File: src/rtl/result_bram_reader_pkg.sv
// Shared types and constants for the result BRAM drain path.
package result_bram_reader_pkg;

  localparam int unsigned DefWidth     = 16;
  localparam int unsigned DefChunkSize = 4;
  localparam int unsigned DefWordWidth = DefWidth * DefChunkSize;

  typedef enum logic [1:0] {
    StIdle,
    StRead,
    StDrain
  } state_e;

  // Result words per pass for an I x W output tiled into BLOCK_SIZE-wide chunks.
  function automatic int unsigned calc_num_words(input int unsigned i_outer_dimension,
                                                 input int unsigned w_outer_dimension,
                                                 input int unsigned block_size);
    return ((i_outer_dimension + block_size - 1) / block_size) *
           ((w_outer_dimension + block_size - 1) / block_size);
  endfunction

endpackage

File: src/rtl/result_bram_reader_sync_fifo.sv
// Show-ahead synchronous FIFO with occupancy output; head is visible while not empty.
module result_bram_reader_sync_fifo #(
  parameter int unsigned Width = 65,
  parameter int unsigned Depth = 4
) (
  input  logic                       clk_i,
  input  logic                       rst_ni,
  input  logic                       push_i,
  input  logic [Width-1:0]           data_i,
  input  logic                       pop_i,
  output logic [Width-1:0]           data_o,
  output logic                       valid_o,
  output logic [$clog2(Depth+1)-1:0] count_o
);
  localparam int unsigned PtrW = (Depth > 1) ? $clog2(Depth) : 1;
  localparam int unsigned CntW = $clog2(Depth + 1);

  logic [Width-1:0] mem_q [Depth];
  logic [PtrW-1:0]  wr_ptr_q, wr_ptr_d, rd_ptr_q, rd_ptr_d;
  logic [CntW-1:0]  count_q, count_d;
  logic             do_pop;

  function automatic logic [PtrW-1:0] ptr_inc(input logic [PtrW-1:0] p);
    return (p == PtrW'(Depth - 1)) ? '0 : p + PtrW'(1);
  endfunction

  always_comb begin
    valid_o  = (count_q != '0);
    do_pop   = pop_i & valid_o;
    wr_ptr_d = push_i ? ptr_inc(wr_ptr_q) : wr_ptr_q;
    rd_ptr_d = do_pop ? ptr_inc(rd_ptr_q) : rd_ptr_q;
    count_d  = count_q + CntW'(push_i) - CntW'(do_pop);
    data_o   = valid_o ? mem_q[rd_ptr_q] : '0;
    count_o  = count_q;
  end

  always_ff @(posedge clk_i or negedge rst_ni) begin
    if (!rst_ni) begin
      wr_ptr_q <= '0;
      rd_ptr_q <= '0;
      count_q  <= '0;
    end else begin
      wr_ptr_q <= wr_ptr_d;
      rd_ptr_q <= rd_ptr_d;
      count_q  <= count_d;
    end
  end

  always_ff @(posedge clk_i) begin
    if (push_i) mem_q[wr_ptr_q] <= data_i;
  end

  // Upstream credit accounting must never let a write land on a full FIFO.
  write_when_full_a : assert property (@(posedge clk_i) disable iff (!rst_ni)
    !(push_i && !pop_i && (count_q == CntW'(Depth))));

endmodule

File: src/rtl/result_bram_reader.sv
// Drains the result BRAM over port B and streams the words out with valid/ready/last.
module result_bram_reader
  import result_bram_reader_pkg::*;
#(
  parameter int unsigned WIDTH      = DefWidth,
  parameter int unsigned CHUNK_SIZE = DefChunkSize,
  parameter int unsigned NUM_WORDS  = 9,
  parameter int unsigned ADDR_WIDTH = 14,
  parameter int unsigned RD_LATENCY = 2,
  parameter int unsigned FIFO_DEPTH = 4
) (
  input  logic                        clk,
  input  logic                        rst_n,
  input  logic                        start,
  output logic                        busy,
  output logic                        done,
  output logic                        bram_enb,
  output logic [ADDR_WIDTH-1:0]       bram_addrb,
  input  logic [WIDTH*CHUNK_SIZE-1:0] bram_doutb,
  output logic [WIDTH*CHUNK_SIZE-1:0] m_data,
  output logic                        m_valid,
  output logic                        m_last,
  input  logic                        m_ready
);
  localparam int unsigned WordW = WIDTH * CHUNK_SIZE;
  localparam int unsigned CntW  = $clog2(FIFO_DEPTH + 1);
  localparam logic [ADDR_WIDTH-1:0] LastAddr = ADDR_WIDTH'(NUM_WORDS - 1);

  state_e                state_q, state_d;
  logic                  busy_q, busy_d, done_q, done_d, enb_q, enb_d;
  logic [ADDR_WIDTH-1:0] addr_q, addr_d, rd_cnt_q, rd_cnt_d;
  logic [RD_LATENCY-1:0] sr_valid_q, sr_valid_d, sr_last_q, sr_last_d;
  logic [CntW-1:0]       fifo_count;
  logic                  pop, can_issue;
  int unsigned           outstanding;

  assign pop        = m_valid & m_ready;
  assign busy       = busy_q;
  assign done       = done_q;
  assign bram_enb   = enb_q;
  assign bram_addrb = addr_q;

  // Every read already issued owns a FIFO slot; a word popped this cycle frees its slot.
  always_comb begin
    outstanding = 32'(fifo_count) + 32'(enb_q) - 32'(pop);
    for (int unsigned i = 0; i < RD_LATENCY; i++) outstanding += 32'(sr_valid_q[i]);
    can_issue = (outstanding + 1) <= FIFO_DEPTH;
  end

  // Stage 0 lines up with the cycle after enb; the top stage lines up with valid doutb.
  always_comb begin
    sr_valid_d[0] = enb_q;
    sr_last_d[0]  = enb_q & (addr_q == LastAddr);
    for (int unsigned i = 1; i < RD_LATENCY; i++) begin
      sr_valid_d[i] = sr_valid_q[i-1];
      sr_last_d[i]  = sr_last_q[i-1];
    end
  end

  always_comb begin
    state_d  = state_q;
    busy_d   = busy_q;
    done_d   = 1'b0;
    enb_d    = 1'b0;
    addr_d   = addr_q;
    rd_cnt_d = rd_cnt_q;
    unique case (state_q)
      StIdle: begin
        if (start) begin
          state_d  = StRead;
          busy_d   = 1'b1;
          rd_cnt_d = '0;
        end
      end
      StRead: begin
        if (can_issue) begin
          enb_d    = 1'b1;
          addr_d   = rd_cnt_q;
          rd_cnt_d = rd_cnt_q + ADDR_WIDTH'(1);
          if (rd_cnt_q == LastAddr) state_d = StDrain;
        end
      end
      StDrain: begin
        if (pop && m_last) begin
          state_d = StIdle;
          busy_d  = 1'b0;
          done_d  = 1'b1;
        end
      end
      default: state_d = StIdle;
    endcase
  end

  always_ff @(posedge clk or negedge rst_n) begin
    if (!rst_n) begin
      state_q    <= StIdle;
      busy_q     <= 1'b0;
      done_q     <= 1'b0;
      enb_q      <= 1'b0;
      addr_q     <= '0;
      rd_cnt_q   <= '0;
      sr_valid_q <= '0;
      sr_last_q  <= '0;
    end else begin
      state_q    <= state_d;
      busy_q     <= busy_d;
      done_q     <= done_d;
      enb_q      <= enb_d;
      addr_q     <= addr_d;
      rd_cnt_q   <= rd_cnt_d;
      sr_valid_q <= sr_valid_d;
      sr_last_q  <= sr_last_d;
    end
  end

  result_bram_reader_sync_fifo #(
    .Width(WordW + 1),
    .Depth(FIFO_DEPTH)
  ) u_fifo (
    .clk_i  (clk),
    .rst_ni (rst_n),
    .push_i (sr_valid_q[RD_LATENCY-1]),
    .data_i ({sr_last_q[RD_LATENCY-1], bram_doutb}),
    .pop_i  (pop),
    .data_o ({m_last, m_data}),
    .valid_o(m_valid),
    .count_o(fifo_count)
  );

endmodule

File: config.mk
export PLATFORM = ihp-sg13g2
export DESIGN_NAME = result_bram_reader
export DESIGN_NICKNAME = d
export VERILOG_FILES = /design/src/rtl/result_bram_reader_pkg.sv /design/src/rtl/result_bram_reader_sync_fifo.sv /design/src/rtl/result_bram_reader.sv
export SDC_FILE = /design/constraint.sdc
export NUM_CORES = 1
export LEC_CHECK = 0
export ABC_AREA = 1
export BUFFER_PORTS_ARGS = -buffer_cell sg13g2_buf_4
export CAP_MARGIN = 20
export CORE_MARGIN = 30
export CORE_UTILIZATION = 54
export CTS_BUF_LIST = sg13g2_buf_2
export CTS_CLUSTER_DIAMETER = 80
export DETAILED_ROUTE_END_ITERATION = 8
export PLACE_DENSITY_LB_ADDON = 0.2
export RECOVER_POWER = 100
export SLEW_MARGIN = 20
export SYNTH_ARGS = -nofsm -noshare
export SYNTH_HDL_FRONTEND = slang
export SYNTH_SLANG_ARGS = --single-unit
File: constraint.sdc
create_clock -name clk -period 1.2 [get_ports clk]
set_input_delay 0.18 -clock clk [delete_from_list [all_inputs] [get_ports clk]]
set_output_delay 0.18 -clock clk [all_outputs]
set_load 0.01 [all_outputs]
File: ihp-sg13g2_excerpts/config.mk
# Excerpt of ihp-sg13g2/config.mk
# A value set with ?= is a default, which the design's own settings replace.
export DONT_USE_CELLS += \
sg13g2_lgcp_1 \
sg13g2_sighold \
sg13g2_slgcp_1 \
sg13g2_dfrbp_2
export IO_PLACER_V ?= Metal2
export IO_PLACER_H ?= Metal3
export CORE_MARGIN ?= 17.5
export PLACE_DENSITY ?= 0.65
export MIN_ROUTING_LAYER    ?= Metal2
export MAX_ROUTING_LAYER    ?= Metal5
File: ihp-sg13g2_excerpts/tech.lef
# Excerpt of ihp-sg13g2/lef/sg13g2_tech.lef
LAYER Metal1
  TYPE ROUTING ;
  DIRECTION HORIZONTAL ;
  PITCH 0.42 ;
  WIDTH 0.16 ;
END Metal1
LAYER Metal2
  TYPE ROUTING ;
  DIRECTION VERTICAL ;
  PITCH 0.48 ;
  WIDTH 0.20 ;
END Metal2
LAYER Metal3
  TYPE ROUTING ;
  DIRECTION HORIZONTAL ;
  PITCH 0.42 ;
  WIDTH 0.20 ;
END Metal3
LAYER Metal4
  TYPE ROUTING ;
  DIRECTION VERTICAL ;
  PITCH 0.48 ;
  WIDTH 0.20 ;
END Metal4
LAYER Metal5
  TYPE ROUTING ;
  DIRECTION HORIZONTAL ;
  PITCH 0.42 ;
  WIDTH 0.20 ;
END Metal5
# Excerpt of ihp-sg13g2/lef/sg13g2_stdcell.lef
SITE CoreSite
  CLASS CORE ;
  SIZE 0.48 BY 3.78 ;
END CoreSite
File: ihp-sg13g2_excerpts/setRC.tcl
# Excerpt of ihp-sg13g2/setRC.tcl
# kohm/um and pF/um, for estimates until the routed wires are extracted.
set_layer_rc -layer Metal2 -resistance 2.53519E-03 -capacitance 1.69121E-04
set_layer_rc -layer Metal3 -resistance 1.54329E-03 -capacitance 1.82832E-04
set_layer_rc -layer Metal4 -resistance 6.31424E-04 -capacitance 1.66454E-04
set_layer_rc -layer Metal5 -resistance 6.84051E-04 -capacitance 8.57431E-05
set_wire_rc -signal -resistance 2.07259E-03 -capacitance 1.73072E-04
set_wire_rc -clock -resistance 2.48603E-03 -capacitance 1.44812E-04
File: ihp-sg13g2_excerpts/cells.lib
/* An excerpt, not the whole library; the values are those that the flow read. Cells: for some kinds
   of gate, the type with the most total area after synthesis of run 1. Some cells of the worst
   setup path after synthesis of run 1 are included. Some of that path's arcs have their delay
   table, with only the index points near the path's slews and loads. Everything else is left out.
   */
/* ihp-sg13g2/lib/sg13g2_stdcell_typ_1p20V_25C.lib */
library (sg13g2_stdcell_typ_1p20V_25C) {
  delay_model : table_lookup;
  capacitive_load_unit (1,pf);
  leakage_power_unit : "1pW";
  time_unit : "1ns";
  voltage_unit : "1V";
  input_threshold_pct_fall : 50;
  input_threshold_pct_rise : 50;
  nom_temperature : 25;
  nom_voltage : 1.2;
  output_threshold_pct_fall : 50;
  output_threshold_pct_rise : 50;
  slew_lower_threshold_pct_fall : 20;
  slew_lower_threshold_pct_rise : 20;
  slew_upper_threshold_pct_fall : 80;
  slew_upper_threshold_pct_rise : 80;
  operating_conditions (sg13g2_stdcell_typ_1p20V_25C) {
    process : 1;
    temperature : 25;
    voltage : 1.2;
  }
  lu_table_template (TIMING_DELAY_7x7ds1) {
    variable_1 : input_net_transition;
    variable_2 : total_output_net_capacitance;
  }
  cell (sg13g2_a21oi_1) {
    area : 9.072;
    cell_leakage_power : 114.477;
    pin (Y) {
      direction : "output";
      function : "!((A1*A2)+B1)";
      max_capacitance : 0.3;
    }
    pin (A1) {
      direction : "input";
      capacitance : 0.00301392;
      rise_capacitance : 0.00298592;
      fall_capacitance : 0.00304192;
    }
    pin (A2) {
      direction : "input";
      capacitance : 0.00304949;
      rise_capacitance : 0.00309582;
      fall_capacitance : 0.00300316;
    }
    pin (B1) {
      direction : "input";
      capacitance : 0.00287829;
      rise_capacitance : 0.0029488;
      fall_capacitance : 0.00280779;
    }
  }
  cell (sg13g2_dfrbpq_1) {
    area : 48.9888;
    cell_leakage_power : 510.516;
    pin (Q) {
      direction : "output";
      function : "IQ";
      max_capacitance : 0.3;
      timing () {
        related_pin : "CLK";
        timing_sense : non_unate;
        timing_type : rising_edge;
        cell_rise (TIMING_DELAY_7x7ds1) {
          index_1 ("0.0186, 0.0966");
          index_2 ("0.001, 0.0234, 0.039");
          values ( \
            "0.156312, 0.221556, 0.264872", \
            "0.193883, 0.259702, 0.303134" \
          );
        }
      }
    }
    pin (CLK) {
      direction : "input";
      capacitance : 0.00276968;
      rise_capacitance : 0.00296935;
      fall_capacitance : 0.00253673;
    }
    pin (D) {
      direction : "input";
      capacitance : 0.00141962;
      rise_capacitance : 0.00140953;
      fall_capacitance : 0.00142972;
    }
    pin (RESET_B) {
      direction : "input";
      capacitance : 0.00508666;
      rise_capacitance : 0.00509659;
      fall_capacitance : 0.00507838;
    }
    ff (IQ,IQN) {
      clear : "RESET_B'";
      clocked_on : "CLK";
      next_state : "D";
    }
  }
  cell (sg13g2_inv_1) {
    area : 5.4432;
    cell_leakage_power : 63.0032;
    pin (Y) {
      direction : "output";
      function : "!(A)";
      max_capacitance : 0.3;
    }
    pin (A) {
      direction : "input";
      capacitance : 0.00286745;
      rise_capacitance : 0.0029192;
      fall_capacitance : 0.00281571;
    }
  }
  cell (sg13g2_nand2_1) {
    area : 7.2576;
    cell_leakage_power : 81.2456;
    pin (Y) {
      direction : "output";
      function : "!(A*B)";
      max_capacitance : 0.3;
    }
    pin (A) {
      direction : "input";
      capacitance : 0.00288593;
      rise_capacitance : 0.00292764;
      fall_capacitance : 0.00284422;
    }
    pin (B) {
      direction : "input";
      capacitance : 0.00297812;
      rise_capacitance : 0.00309603;
      fall_capacitance : 0.0028602;
    }
  }
  cell (sg13g2_nand3_1) {
    area : 9.072;
    pin (Y) {
      direction : "output";
      function : "!(A*B*C)";
      max_capacitance : 0.3;
      timing () {
        related_pin : "A";
        timing_sense : negative_unate;
        timing_type : combinational;
        cell_rise (TIMING_DELAY_7x7ds1) {
          index_1 ("0.0186, 0.0966");
          index_2 ("0.001, 0.0234");
          values ( \
            "0.0256186, 0.0893872", \
            "0.0492942, 0.132368" \
          );
        }
      }
    }
    pin (A) {
      direction : "input";
      capacitance : 0.00287977;
      rise_capacitance : 0.00291574;
      fall_capacitance : 0.0028438;
    }
    pin (B) {
      direction : "input";
      capacitance : 0.00300949;
      rise_capacitance : 0.00311491;
      fall_capacitance : 0.00290407;
    }
    pin (C) {
      direction : "input";
      capacitance : 0.00297917;
      rise_capacitance : 0.00310025;
      fall_capacitance : 0.00285809;
    }
  }
  cell (sg13g2_nor2_1) {
    area : 7.2576;
    pin (Y) {
      direction : "output";
      function : "!(A+B)";
      max_capacitance : 0.3;
      timing () {
        related_pin : "B";
        timing_sense : negative_unate;
        timing_type : combinational;
        cell_fall (TIMING_DELAY_7x7ds1) {
          index_1 ("0.0186, 0.0966");
          index_2 ("0.001, 0.0234");
          values ( \
            "0.0219387, 0.0737406", \
            "0.0431965, 0.119781" \
          );
        }
      }
    }
    pin (A) {
      direction : "input";
      capacitance : 0.00304068;
      rise_capacitance : 0.00301218;
      fall_capacitance : 0.00306918;
    }
    pin (B) {
      direction : "input";
      capacitance : 0.00291906;
      rise_capacitance : 0.00299277;
      fall_capacitance : 0.00284534;
    }
  }
  cell (sg13g2_o21ai_1) {
    area : 9.072;
    cell_leakage_power : 126.64;
    pin (Y) {
      direction : "output";
      function : "!((A1+A2)*B1)";
      max_capacitance : 0.3;
    }
    pin (A1) {
      direction : "input";
      capacitance : 0.00337155;
      rise_capacitance : 0.00346418;
      fall_capacitance : 0.00327892;
    }
    pin (A2) {
      direction : "input";
      capacitance : 0.0033406;
      rise_capacitance : 0.00352754;
      fall_capacitance : 0.00315366;
    }
    pin (B1) {
      direction : "input";
      capacitance : 0.00320963;
      rise_capacitance : 0.00329962;
      fall_capacitance : 0.00311964;
    }
  }
  cell (sg13g2_xnor2_1) {
    area : 14.5152;
    pin (Y) {
      direction : "output";
      function : "!(A^B)";
      max_capacitance : 0.3;
      timing () {
        related_pin : "B";
        timing_sense : non_unate;
        timing_type : combinational;
        cell_rise (TIMING_DELAY_7x7ds1) {
          index_1 ("0.0966, 0.174");
          index_2 ("0.001, 0.0234");
          values ( \
            "0.0754391, 0.216223", \
            "0.0931871, 0.250497" \
          );
        }
      }
    }
    pin (A) {
      direction : "input";
      capacitance : 0.00562179;
      rise_capacitance : 0.00565498;
      fall_capacitance : 0.0055886;
    }
    pin (B) {
      direction : "input";
      capacitance : 0.00508831;
      rise_capacitance : 0.00510961;
      fall_capacitance : 0.00506701;
    }
  }
}
# Word level (Yosys, flattened, before mapping)
# Memory sizes are Yosys's and may differ from the RTL's.
# Cells that the tools add are included.
[word_totals]
out_inout_bits = 83
register_bits = 44
memories = 1
ramBits = 260
[op_classes]
eq_ne = 10
n_bitwise = 3
n_lt_le_gt_ge = 1
mux = 20
reduce_logical = 9
addsub = 10
[memory_table]
columns = ["name", "depth", "width", "rd", "rd_ports_with_merged_regs", "write_ports", "line_no", "source"]
rows = [
  ["u_fifo.mem_q", 4, 65, 1, 0, 1, "result_bram_reader_sync_fifo.sv:18", "logic [Width-1:0] mem_q [Depth];"],
]
[ops]
columns = ["operator", "n"]
rows = [
  ["$mux 65", 1],
  ["$le 32x3->1 const B", 1],
  ["$eq 14x4->1 const B", 2],
  ["$mux 14", 2],
  ["$pmux 14 s2", 1],
  ["$add 14x1->14 const B", 1],
  ["$mux 2", 6],
  ["$add 7x2->8 const B", 1],
  ["$mux 1", 8],
  ["$ne 2x2->1 const B", 4],
  ["$add 6x2->7", 1],
  ["$add 5x2->6", 1],
  ["$eq 2x2->1 const B", 3],
  ["$pmux 2 s3", 1],
  ["$reduce_and 3->1", 2],
  ["$sub 4x1->5", 1],
  ["$add 2x1->2 const B", 2],
  ["$add 3x1->4", 1],
  ["$reduce_and 4->1", 1],
  ["$reduce_bool 2->1", 2],
  ["$add 3x1->3", 1],
  ["$and 1x1->1", 3],
  ["$reduce_bool 3->1", 1],
  ["$sub 3x1->3", 1],
  ["other kinds (5)", 5],
]

# Depth between registers and ports, before layout
# Gate-level depths: netlist of run 1.
[depth]
depth_word = 9
depth_mapped = 14
depth_no_buf = 12

# By module
# Synthesis of run 1 repeated with hierarchy kept, for this count alone.
[hier_totals]
hier_cells = 1702
area_unflattened_um2 = 27150.7
[by_module_without_submodules]
columns = ["mod", "n_inst", "cells_per_inst", "area_per_inst_um2", "seq_area_each_um2"]
rows = [
  ["result_bram_reader_sync_fifo", 1, 1454, 23487.4, 13080.0],
  ["result_bram_reader", 1, 248, 3663.3, 1812.6],
]

# Worst setup path after synthesis of run 1
# No wires, ideal clock.
[synth_timing]
path_type = "reg2reg"
from = "register u_fifo.count_q[1], in the netlist u_fifo.count_o[1]"
to = "register rd_cnt_q[13]"
stages_incl_launch_ff = 13
t_arrival_ns = 1.166
n_path_buf = 2
path_slack_ns = -0.084
path_cell_list = "dfrbpq_1 nor2_1 nor3_1 xnor2_1 nand2_1 nand2_1 nand2_1 nand3_1 buf_2 nand2_2 buf_2 a21oi_1 nor2_2"
[synth_between]
elab_chain_cells = 9
word_cells_on_any_way = 10
classes_between = "5 x add/sub; 1 x order compare; 1 x eq/ne; 1 x bitwise; 2 x reduce/logical"
[synth_lines]
columns = ["element", "line_no", "source"]
rows = [
  ["start, declared", "result_bram_reader_sync_fifo.sv:20", "logic [CntW-1:0] count_q, count_d;"],
  ["start signal, assigned", "result_bram_reader_sync_fifo.sv:45", "count_q <= count_d;"],
  ["branches (longest 2 deep; another with $add 3x1->4)", "--", ""],
  ["$sub 4x1->5 *", "result_bram_reader.sv:45", "outstanding = 32'(fifo_count) + 32'(enb_q) - 32'(pop);"],
  ["$add 5x2->6 *", "result_bram_reader.sv:46", "for (int unsigned i = 0; i < RD_LATENCY; i++) outstanding += 32'(sr_valid_q[i]);"],
  ["$add 6x2->7 *", "result_bram_reader.sv:46", ""],
  ["$add 7x2->8 *", "result_bram_reader.sv:47", "can_issue = (outstanding + 1) <= FIFO_DEPTH;"],
  ["$le 32x3->1 *", "result_bram_reader.sv:47", ""],
  ["$ne 2x2->1 (no source line) *", "--", ""],
  ["$reduce_and 3->1 (no source line) *", "--", ""],
  ["end signal, assigned", "result_bram_reader.sv:110", "rd_cnt_q <= rd_cnt_d;"],
  ["end, declared", "result_bram_reader.sv:31", "logic [ADDR_WIDTH-1:0] addr_q, addr_d, rd_cnt_q, rd_cnt_d;"],
]
# Mark *: on every way between the ends.
# A chain may end at the register's enable or synchronous reset.

# Worst setup path after layout of run 1
[layout_timing]
from = "register u_fifo.rd_ptr_q[0]"
to = "output m_data[58]"
[layout_between]
elab_chain_cells = 2
[layout_lines]
columns = ["element", "line_no", "source"]
rows = [
  ["start, declared", "result_bram_reader_sync_fifo.sv:19", "logic [PtrW-1:0] wr_ptr_q, wr_ptr_d, rd_ptr_q, rd_ptr_d;"],
  ["start signal, assigned", "result_bram_reader_sync_fifo.sv:44", "rd_ptr_q <= rd_ptr_d;"],
  ["$mem_v2 4x65", "--", ""],
  ["$mux 65", "result_bram_reader_sync_fifo.sv:33", "data_o = valid_o ? mem_q[rd_ptr_q] : '0;"],
  ["end, declared", "result_bram_reader.sv:20", "output logic [WIDTH*CHUNK_SIZE-1:0] m_data,"],
]
# No other way between the ends.

# The excerpt's cells in the synthesized netlist of run 1
[synth_cell_usage]
columns = ["cell", "n", "total_area_um2"]
rows = [
  ["dfrbpq_1", 304, 14892.6],
  ["o21ai_1", 342, 3102.6],
  ["nand2_1", 300, 2177.3],
  ["a21oi_1", 146, 1324.5],
  ["inv_1", 161, 876.4],
  ["nand3_1", 74, 671.3],
  ["nor2_1", 22, 159.7],
  ["xnor2_1", 5, 72.6],
  ["other types (19)", 286, 2496.6],
  ["all cells", 1640, 25773.6],
]

# Cell delays on the worst setup path before layout of run 1
# No wires, ideal clock.
[synth_path_start]
path_type = "reg2reg"
launch_clk_at_ns = 0.0000
[synth_arcs]
columns = ["cell", "pins", "edges", "input_transition_ns", "fanout", "output_load_pF", "arc_delay_ns"]
rows = [
  ["dfrbpq_1", "CLK->Q", "rise->rise", 0.0000, 5, 0.0177, 0.1959],
  ["nor2_1", "B->Y", "rise->fall", 0.0812, 2, 0.0056, 0.0538],
  ["nor3_1", "C->Y", "fall->rise", 0.0367, 2, 0.0080, 0.1242],
  ["xnor2_1", "B->Y", "rise->rise", 0.1402, 3, 0.0118, 0.1580],
  ["nand2_1", "A->Y", "rise->fall", 0.1411, 1, 0.0028, 0.0707],
  ["nand2_1", "A->Y", "fall->rise", 0.0509, 1, 0.0029, 0.0377],
  ["nand2_1", "A->Y", "rise->fall", 0.0298, 2, 0.0054, 0.0523],
  ["nand3_1", "A->Y", "fall->rise", 0.0446, 1, 0.0027, 0.0387],
  ["buf_2", "A->X", "rise->rise", 0.0382, 6, 0.0189, 0.0930],
  ["nand2_2", "A->Y", "rise->fall", 0.0504, 7, 0.0197, 0.0807],
  ["buf_2", "A->X", "fall->fall", 0.0774, 10, 0.0302, 0.1282],
  ["a21oi_1", "A2->Y", "fall->rise", 0.0590, 1, 0.0058, 0.0980],
  ["nor2_2", "B->Y", "rise->fall", 0.0772, 1, 0.0014, 0.0348],
]
[synth_path_end]
t_arrival_ns = 1.1661
required_ns = 1.0819
path_slack_ns = -0.0842

==> flow_metrics.tcl, run 1 <==
set metrics [dict create \
    status "complete, but fails checks" \
    violations "negative setup slack" \
    setup_viol 185 \
    rsz0062_at_grt "true" \
    min_period_ps 1600 \
    dp_worst_setup_slack_ps -240 \
    gr-total-overflow 0 \
    hold_start "start" \
    cp-start-kind "flop" \
    finalCritPeriodShare 1.33 \
    min_path_type "input pin to flop" \
    final_cell_mix "o21ai_1 (342), dfrbpq_1 (299), nand2_1 (279)" \
    nets 2399 \
    synth_warnings 1 \
    start_util 0.549 \
    antennaDiodeCount 0 \
    end_kind "output port" \
    vdd_drop_max_mv 53.9 \
    via_per_inst 5.49 \
    ys_types 27 \
    maxSlewHeadroom 0.889 \
    finalWorstSetupSlack_ps -398 \
    dp.cells 2173 \
    hold_depth 4 \
    ff2ff_path_depth 17 \
    ant_nets 0 \
    fmax_mhz 626 \
    syn_area_sq_um 25800 \
    grt_pass1_wl_mm 82.2 \
    synth.avg_cell_area_sq_um 15.7 \
    r2r_start "u_fifo.count_o[1]" \
    first_pass_iters 4 \
    die_h_um 278 \
    crit_start "u_fifo.rd_ptr_q[0]" \
    cts_buffer_depth 3 \
    cts_root_buffer "buf_2" \
    path_clk_slew_ps 90 \
    cts_made_buffers 47 \
    crit_arrival_ps 1420 \
    skew_ps 25.9 \
    hold_viol 0 \
    slowest_stage "dfrbpq_2" \
    n_tap_cell 0 \
    fanout_violations 0 \
    crit_family "buffers and inverters" \
    dp_hpwl_mm 39.5 \
    core_area_sq_um 47000 \
    crit_chain "inv_4 -> buf_16 -> buf_4 -> buf_16 -> buf_8 -> a21oi_1 -> o21ai_1 -> a21oi_2 -> buf_4" \
    cp_num_buf_inv 6 \
    first_iter_violations 665 \
    cts_tree "built" \
    postSynthCellCount 1640 \
    die_area_sq_um 77500 \
    clock_sinks 304 \
    row_count 57 \
    fin_setup_tns_ps -34470 \
    critPathMaxFanout 8 \
    ys.flop_type "dfrbpq_1" \
    powerDensity_nw_per_um2 1300 \
    whs_ps 84.4 \
    io_buffers 150 \
    layout-drive-gt1-share 0.202 \
    n_fill_cell 2066 \
    final_common_cell "o21ai_1" \
    synth-seq-cells 304 \
    drc 0 \
    grt_max_degree 9 \
    fin_area_sq_um 35300 \
    path_class "flop to output port" \
    grtUsageTotal 0.0871 \
    htreeDepth 3 \
    cpPeakStageDelay_ps 230 \
    utilization 0.751 \
    grt_pass1_vias 12790 \
    vias 12806 \
    dieWidth_um 278 \
    fin_cells 2331 \
    power.total_mw 45.8 \
    worst_slew_pin_slew_ps 278 \
    maxCapViolations 0 \
    power_leakage_nw 1010 \
    wl_per_cell_um 23.2 \
    num_io_pins 151 \
    wl_mm 54.2 \
    cp.depth 9 \
    gp_congestion 0.512 \
    seq_area_sq_um 14900 \
    ys_seq_area_frac 0.578 \
    synthToLayoutAreaGrowth_pct 36.8 \
    worst_skew_pair.late_latency_ps 470 \
    required_ps 1020 \
    antenna_found_initial 0 \
    multi_input_area_sq_um 9740 \
    slew_violations 0 \
    postPlaceCellArea_sq_um 31400 \
]
-- path summary, 6_finish.rpt --
path                                            to  slack [ps]
worst max-delay path                    m_data[58]        -400
worst min-delay path                          busy          80
worst max register to register         rd_cnt_q[5]        -320
worst min register to register        sr_last_q[1]         220
max in group asynchronous       u_fifo.wr_ptr_q[0]         330
min in group asynchronous              rd_cnt_q[8]         400
-- per-layer routing --
metal	routed length, um	vias up	global-route usage
Metal4	1320	0	0.000389
Metal2	30100	5865	0.222
Metal3	22800	254	0.135
Metal5	0	-	0
Metal1	-	6687	-
-- report_power, final --
| group | switching (mW) | internal [mW] |
|---|---|---|
| clock | 2.13 | 0.817 |
| combinational | 9.94 | 11.3 |
| sequential | 1.59 | 20.1 |
-- synth_stat cells, types with 3 or more instances --
library cell / instances / area share
inv_1: 161 / 0.034
o21ai_1: 342 / 0.12
a21oi_1: 146 / 0.051
dfrbpq_1: 304 / 0.58
xnor2_1: 5 / 0.0028
nor4_1: 6 / 0.0025
nor3_2: 3 / 0.0019
xor2_1: 3 / 0.0017
nand2_1: 300 / 0.084
and2_1: 3 / 0.0011
mux2_1: 3 / 0.0021
nor2b_1: 4 / 0.0014
buf_1: 115 / 0.032
nor2_1: 22 / 0.0062
nand3_1: 74 / 0.026
buf_2: 3 / 0.0011
nand2b_1: 132 / 0.046
-- sequential cells by signal, indices dropped and copies added, names as in the netlist, 2 cells and up --
name	flops
rd_cnt_q	14
u_fifo.rd_ptr_q	2
state_q	2
u_fifo.wr_ptr_q	2
u_fifo.count_o	3
sr_last_q	2
bram_addrb	14
sr_valid_q	2
u_fifo.mem_q	260
-- timing repair --
| action | CTS | global route |
|---|---|---|
| resized for setup | 169 | 147 |
| endpoints found under the setup margin | 113 | 162 |
| pin swaps | 42 | 57 |
| hold buffers | 65 | 0 |
| setup buffers | 28 | 37 |
| endpoints found under the hold margin | 250 | 0 |
-- layout make-up --
cell class | count | area share
sequential | 304 | 0.423
multi-input combinational | 1055 | 0.276
timing repair buffer | 502 | 0.209
tie | 260 | 0.0535
inverter | 161 | 0.0257
clock buffer | 49 | 0.0126
-- cell families (layout without fill, tap and decap cells) --
family | count (synthesis) | count (layout) | share of synthesized area
AO/OA/AOI/OAI | 489 | 489 | 0.172
XOR/XNOR | 8 | 8 | 0.00451
buffers and inverters | 280 | 712 | 0.0680
flip-flops | 304 | 304 | 0.578
multiplexers | 3 | 3 | 0.00211
other | 1 | 260 | 0.000282
AND/OR/NAND/NOR | 555 | 555 | 0.175
-- worst reg2reg max path, stage by stage (launching register included) --
cell and delay, ps:
dfrbpq_1 210, nor2_2 50, inv_2 40, buf_1 60, buf_2 70, nand3_1 70, buf_1 130, nand2_2 50
nand3_1 100, nand2_2 50, nand2_2 50, nand3_1 40, buf_4 120, nand2_2 110, buf_8 120, nand2_2 50
nand2_2 50, nor2_1 50
Note: power is estimated with default switching activity, not from simulation.
==> run 2, diff against run 1 <==
CORE_ASPECT_RATIO = 0.9   (was default)
==> run 2 against run 1 <==
Net effect:
- the flow still finishes with violations (negative setup slack)
- register-to-register slack better by 100 ps
- sequential power barely moved
- first-iteration DRC count shrank 2.1%
- via count decreased by 0.24%
- combinational power down 8%
- clock power hardly changed
- global-route usage barely moved
- wire length shrank 0.88%
- non-clock buffer count down 8
- worst hold slack worse by 4.8 ps
- flip-flop and latch count did not move
- total power decreased by 3.5%
- critical path type unchanged
- highest routed layer is now Metal5
==> flow_metrics.tcl, run 2 (synthesis results as in run 1) <==
set metrics [dict create \
    first_iter_violations 651 \
    r2r_start "u_fifo.count_o[1]" \
    crit_chain "nor2_2 -> inv_2 -> buf_2 -> nor2_2 -> buf_8 -> buf_1 -> a21oi_1 -> buf_4" \
    die_area_sq_um 77600 \
    nets 2391 \
    r2r_slack_ps -220 \
    finalWorstSetupSlack_ps -350 \
    vdd_drop_max_mv 44.2 \
    grtUsageTotal 0.0875 \
    metal4_length_mm 1.56 \
    cp_num_buf_inv 5 \
    path_clk_slew_ps 90 \
    cts_made_buffers 47 \
    slowest_stage "dfrbpq_2" \
    crit_arrival_ps 1370 \
    wl_metal2_mm 29.4 \
    grt_pass1_wl_mm 83.8 \
    htreeDepth 3 \
    num_io_pins 151 \
    fin_setup_tns_ps -26010 \
    cts_buffer_depth 3 \
    hold_depth 5 \
    slew_violations 0 \
    critPathMaxFanout 4 \
    io_buffers 150 \
    row_count 54 \
    final_common_cell "o21ai_1" \
    powerDensity_nw_per_um2 1270 \
    use_metal2 0.219 \
    vias 12775 \
    drc 0 \
    grt_max_degree 9 \
    ant_nets 0 \
    dp_hpwl_mm 40.3 \
    final_cell_mix "o21ai_1 (342), dfrbpq_1 (298), nand2_1 (286)" \
    core_area_sq_um 46900 \
    wl_mm 53.7 \
    gp_congestion 0.521 \
    maxSlewHeadroom 0.893 \
    rsz0062_at_grt "true" \
    ff2ff_path_depth 14 \
    skew_ps 31.3 \
    cpPeakStageDelay_ps 210 \
    fmax_mhz 645 \
    status "complete, but fails checks" \
    antennaDiodeCount 0 \
    violations "negative setup slack" \
    worst_skew_pair.late_latency_ps 460 \
    hold_start "start" \
    largest-register "u_fifo.mem_q" \
    start_util 0.549 \
    hold_end "state_q[1]" \
    wl_per_cell_um 23.1 \
    setup_viol 112 \
    maxCapViolations 0 \
    crit_family "buffers and inverters" \
    cp-start-kind "flop" \
    n_tap_cell 0 \
    end_kind "output port" \
    metal4_usage 0.00158 \
    die_h_um 267 \
    clock_sinks 304 \
    layout-drive-gt1-share 0.189 \
    grt_use_metal3 0.138 \
    cts_tree "built" \
    cts_root_buffer "buf_2" \
    power.total_mw 44.2 \
    min_period_ps 1550 \
    path_class "flop to output port" \
    dieWidth_um 290 \
    worst_slew_pin_slew_ps 269 \
    first_pass_iters 4 \
    synthToLayoutAreaGrowth_pct 34.5 \
    fanout_violations 0 \
    via_per_inst 5.50 \
    largest_reg_flops 260 \
    regToRegEndpoint "rd_cnt_q[3]" \
    required_ps 1020 \
    finalCritPeriodShare 1.29 \
    grt_pass1_vias 12935 \
    min_path_type "input pin to flop" \
    crit_top_cell "nor2_2" \
    gr-total-overflow 0 \
    routed-wl-metal3_mm 22.7 \
    grt_busiest_layer "Metal2" \
    power_leakage_nw 1030 \
    antenna_found_initial 0 \
    hold_viol 0 \
]
## run 2: changes by cell type in the layout (fill, tap and decap cells not counted), sizes merged
cell | previous run | this run
buf | 485 | 478
dlygate4sd1 | 1 | 0
## run 2: metal layers
layer / share of wire / up-vias
Metal5: 0.00082 / -
Metal4: 0.029 / 2
Metal3: 0.42 / 269
Metal2: 0.55 / 5823
Metal1: - / 6681
## run 2: tightest hold or removal path, stage by stage
cell and delay, ps:
buf_4 60, nor3_1 110, nor2_2 60, nand4_1 40
nand2b_1 50
## run 2: layout make-up
| cell class | instances | area (sq um) |
|---|---|---|
| inverters | 161 | 891 |
| tie cells | 260 | 1890 |
| clock buffers | 49 | 445 |
| flip-flops and latches | 304 | 14900 |
| multi-input cells | 1055 | 9570 |
| fillers | 2038 | 12300 |
| repair buffers | 494 | 6970 |
## run 2: report_power, final
part           internal (mW)  switching [mW]
logic                   10.1            9.45
registers               20.1            1.60
clock network          0.818            2.15
## run 2: per-stage QoR
| step | setup slack (ps) | cell area (sq um) | cells | utilization | hold slack (ps) |
|---|---|---|---|---|---|
| 2_1_floorplan | -29.8 | 27700 | 1899 | - | 184 |
| 3_3_place_gp | -169 | 31600 | 2185 | 0.672 | 188 |
| 3_5_place_dp | -276 | 31600 | 2188 | 0.673 | 193 |
| 4_1_cts | -368 | 34400 | 2324 | 0.733 | 28.4 |
| 5_1_grt | -506 | 34700 | 2323 | 0.739 | 26.8 |
| 6_report | -350 | 34700 | 2323 | 0.739 | 79.6 |
## run 2: what timing repair did
| item | CTS | global route |
|---|---|---|
| endpoints found under the hold margin | 256 | 0 |
| setup buffers | 25 | 5 |
| pin swaps | 47 | 34 |
| hold buffers | 65 | 0 |
| resized for setup | 170 | 57 |
| setup endpoints to repair | 101 | 159 |
## run 2: worst max path at each step
stage / from / end / cells after the start
after floorplan: rd_cnt_q[0] / rd_cnt_q[13] / 9
after global placement: m_ready / bram_addrb[6] / 13
after detailed placement: m_ready / bram_addrb[10] / 13
after CTS: u_fifo.count_o[1] / m_data[28] / 9
after global routing: u_fifo.rd_ptr_q[1] / m_data[26] / 8
final: u_fifo.count_o[1] / m_data[61] / 8
==> run 3, diff against run 2 <==
CORE_UTILIZATION = 55   (was 54)
SKIP_LAST_GASP = 1   (was default)
clock period = 1.9 ns   (was 1.2 ns; I/O delays follow)
==> run 3 against run 2 <==
Net effect:
- sequential share of layout area increased by 4.4 points
- first-iteration DRC count shrank 13%
- total power fell by 43%
- final cell count fell by 5.4%
- the run now ends clean
- global-route usage shrank 0.51 points
- largest cell class unchanged
- non-clock buffer count shrank 126
- combinational power is 51% lower
- largest power group unchanged
- clock-buffer cell count unchanged
==> flow_metrics.tcl, run 3 (synthesis results as in run 1) <==
set metrics [dict create \
    wl_per_cell_um 22.7 \
    ff2ff_path_depth 8 \
    dp_hpwl_mm 38.6 \
    antenna_found_initial 0 \
    worst_skew_pair.late_latency_ps 450 \
    crit_chain "buf_2 -> buf_2 -> buf_4 -> buf_2 -> nand2b_1 -> nand3_1 -> a21oi_2 -> buf_4" \
    switching_share 0.301 \
    fanout_violations 0 \
    slowest_stage "dfrbpq_2" \
    path_class "flop to output port" \
    drc 0 \
    skew_ps 30.9 \
    internal_power_mw 17.6 \
    routed-wl-metal3_mm 22.2 \
    largest-register "u_fifo.mem_q" \
    final_common_cell "o21ai_1" \
    worst_slew_pin_slew_ps 642 \
    die_area_sq_um 76500 \
    regToRegEndpoint "rd_cnt_q[13]" \
    dieWidth_um 288 \
    row_count 54 \
    endpoint "m_data[18]" \
    p_clk_frac 0.073 \
    htreeDepth 3 \
    fmax_mhz 570 \
    antennaDiodeCount 0 \
    ant_nets 0 \
    power_frac_seq 0.543 \
    path_clk_slew_ps 90 \
    core_area_sq_um 46400 \
    slew_violations 0 \
    min_path_type "input pin to flop" \
    status "finished clean" \
    cp-start-kind "flop" \
    r2r_slack_ps 210 \
    cts_buffer_depth 3 \
    first_pass_iters 6 \
    largest_reg_flops 260 \
    cts_root_buffer "buf_2" \
    utilization 0.677 \
    cts_made_buffers 47 \
    whs_ps 67.2 \
    final_cell_mix "o21ai_1 (342), nand2_1 (300), dfrbpq_1 (300)" \
    crit_start "u_fifo.rd_ptr_q[0]" \
    crit_arrival_ps 1470 \
    combPwrFrac 0.384 \
    vias 12045 \
    required_ps 1620 \
    end_kind "output port" \
    num_io_pins 151 \
    maxSlewHeadroom 0.744 \
    r2r_start "rd_cnt_q[1]" \
    critPathMaxFanout 8 \
    layout-drive-gt1-share 0.127 \
    hold_viol 0 \
    grt_pass1_vias 12149 \
    wl_mm 50.0 \
    grtUsageTotal 0.0824 \
    crit_top_cell "buf_2" \
    fin_setup_tns_ps 0 \
    die_h_um 265 \
    gp_congestion 0.515 \
    first_iter_violations 564 \
    finalCritPeriodShare 0.924 \
    finalWorstSetupSlack_ps 145 \
    powerDensity_nw_per_um2 802 \
    setup_viol 0 \
    min_period_ps 1760 \
    clock_sinks 304 \
    maxCapViolations 0 \
    dp_worst_setup_slack_ps 152 \
    power_leakage_nw 1120 \
    n_tap_cell 0 \
    vdd_drop_max_mv 19.3 \
    nets 2265 \
    synthToLayoutAreaGrowth_pct 22.0 \
    gr-total-overflow 0 \
    cpPeakStageDelay_ps 230 \
    metal4_length_mm 1.25 \
    via_per_inst 5.48 \
    p_sw_mw 7.58 \
    io_buffers 150 \
    wl_metal2_mm 26.5 \
    grt_pass1_wl_mm 77.0 \
    grt_max_degree 9 \
    start_util 0.555 \
    cts_tree "built" \
]
[run 3: through the flow]
stage	area (sq um)	power [mW]	std cells
global route	31500	26.8	2197
CTS	31100	25.2	2177
detailed placement	30600	23.4	2127
global placement	30600	23.1	2127
floorplan	27700	19.1	1899
finish	31500	25.2	2197
[run 3: power by group through the flow]
stage / registers, mW / logic [mW] / clock network, mW
floorplan: 13.6 / 5.50 / 0
global placement: 13.8 / 9.24 / 0
detailed placement: 13.9 / 9.53 / 0
CTS: 13.7 / 9.61 / 1.87
global route: 13.9 / 10.8 / 2.08
finish: 13.7 / 9.68 / 1.85
[run 3: worst min path at each step]
stage / start / endpoint / cells after the start / slack, ps
3_3_place_gp: sr_last_q[0] / sr_last_q[1] / 0 / 190
5_1_grt: bram_doutb[32] / u_fifo.mem_q[2][32] / 3 / 0.4
2_1_floorplan: sr_last_q[0] / sr_last_q[1] / 0 / 180
4_1_cts: bram_doutb[36] / u_fifo.mem_q[2][36] / 3 / 30
6_report: bram_doutb[39] / u_fifo.mem_q[3][39] / 3 / 70
3_5_place_dp: sr_last_q[0] / sr_last_q[1] / 0 / 190
[run 3: worst max-delay path: cells and delay by family, from the launching register on]
family,cells,cell delay [ps]
compound gates,1,100
flops,1,230
buf+inv,5,560
simple gates,2,160
[run 3: area by class of cell]
| type | instances | area [sq um] |
|---|---|---|
| sequential | 304 | 14900 |
| tie | 260 | 1890 |
| multi-input combinational | 1055 | 9150 |
| clock buffer | 49 | 445 |
| fill | 2283 | 15000 |
| inverter | 161 | 887 |
| timing repair buffer | 368 | 4180 |
[run 3: repair_timing]
item / in CTS / in global routing
hold buffers: 1 / 14
resized for setup: 11 / 35
pin swaps: 0 / 2
endpoints found under the setup margin: 65 / 61
hold endpoints to repair: 1 / 23
setup buffers: 0 / 6
gates cloned: 0 / 0
[run 3: metal layers]
layer / global-route usage / share of wire
Metal5: 0 / 0
Metal4: 0.000396 / 0.025
Metal3: 0.134 / 0.44
Metal2: 0.203 / 0.53
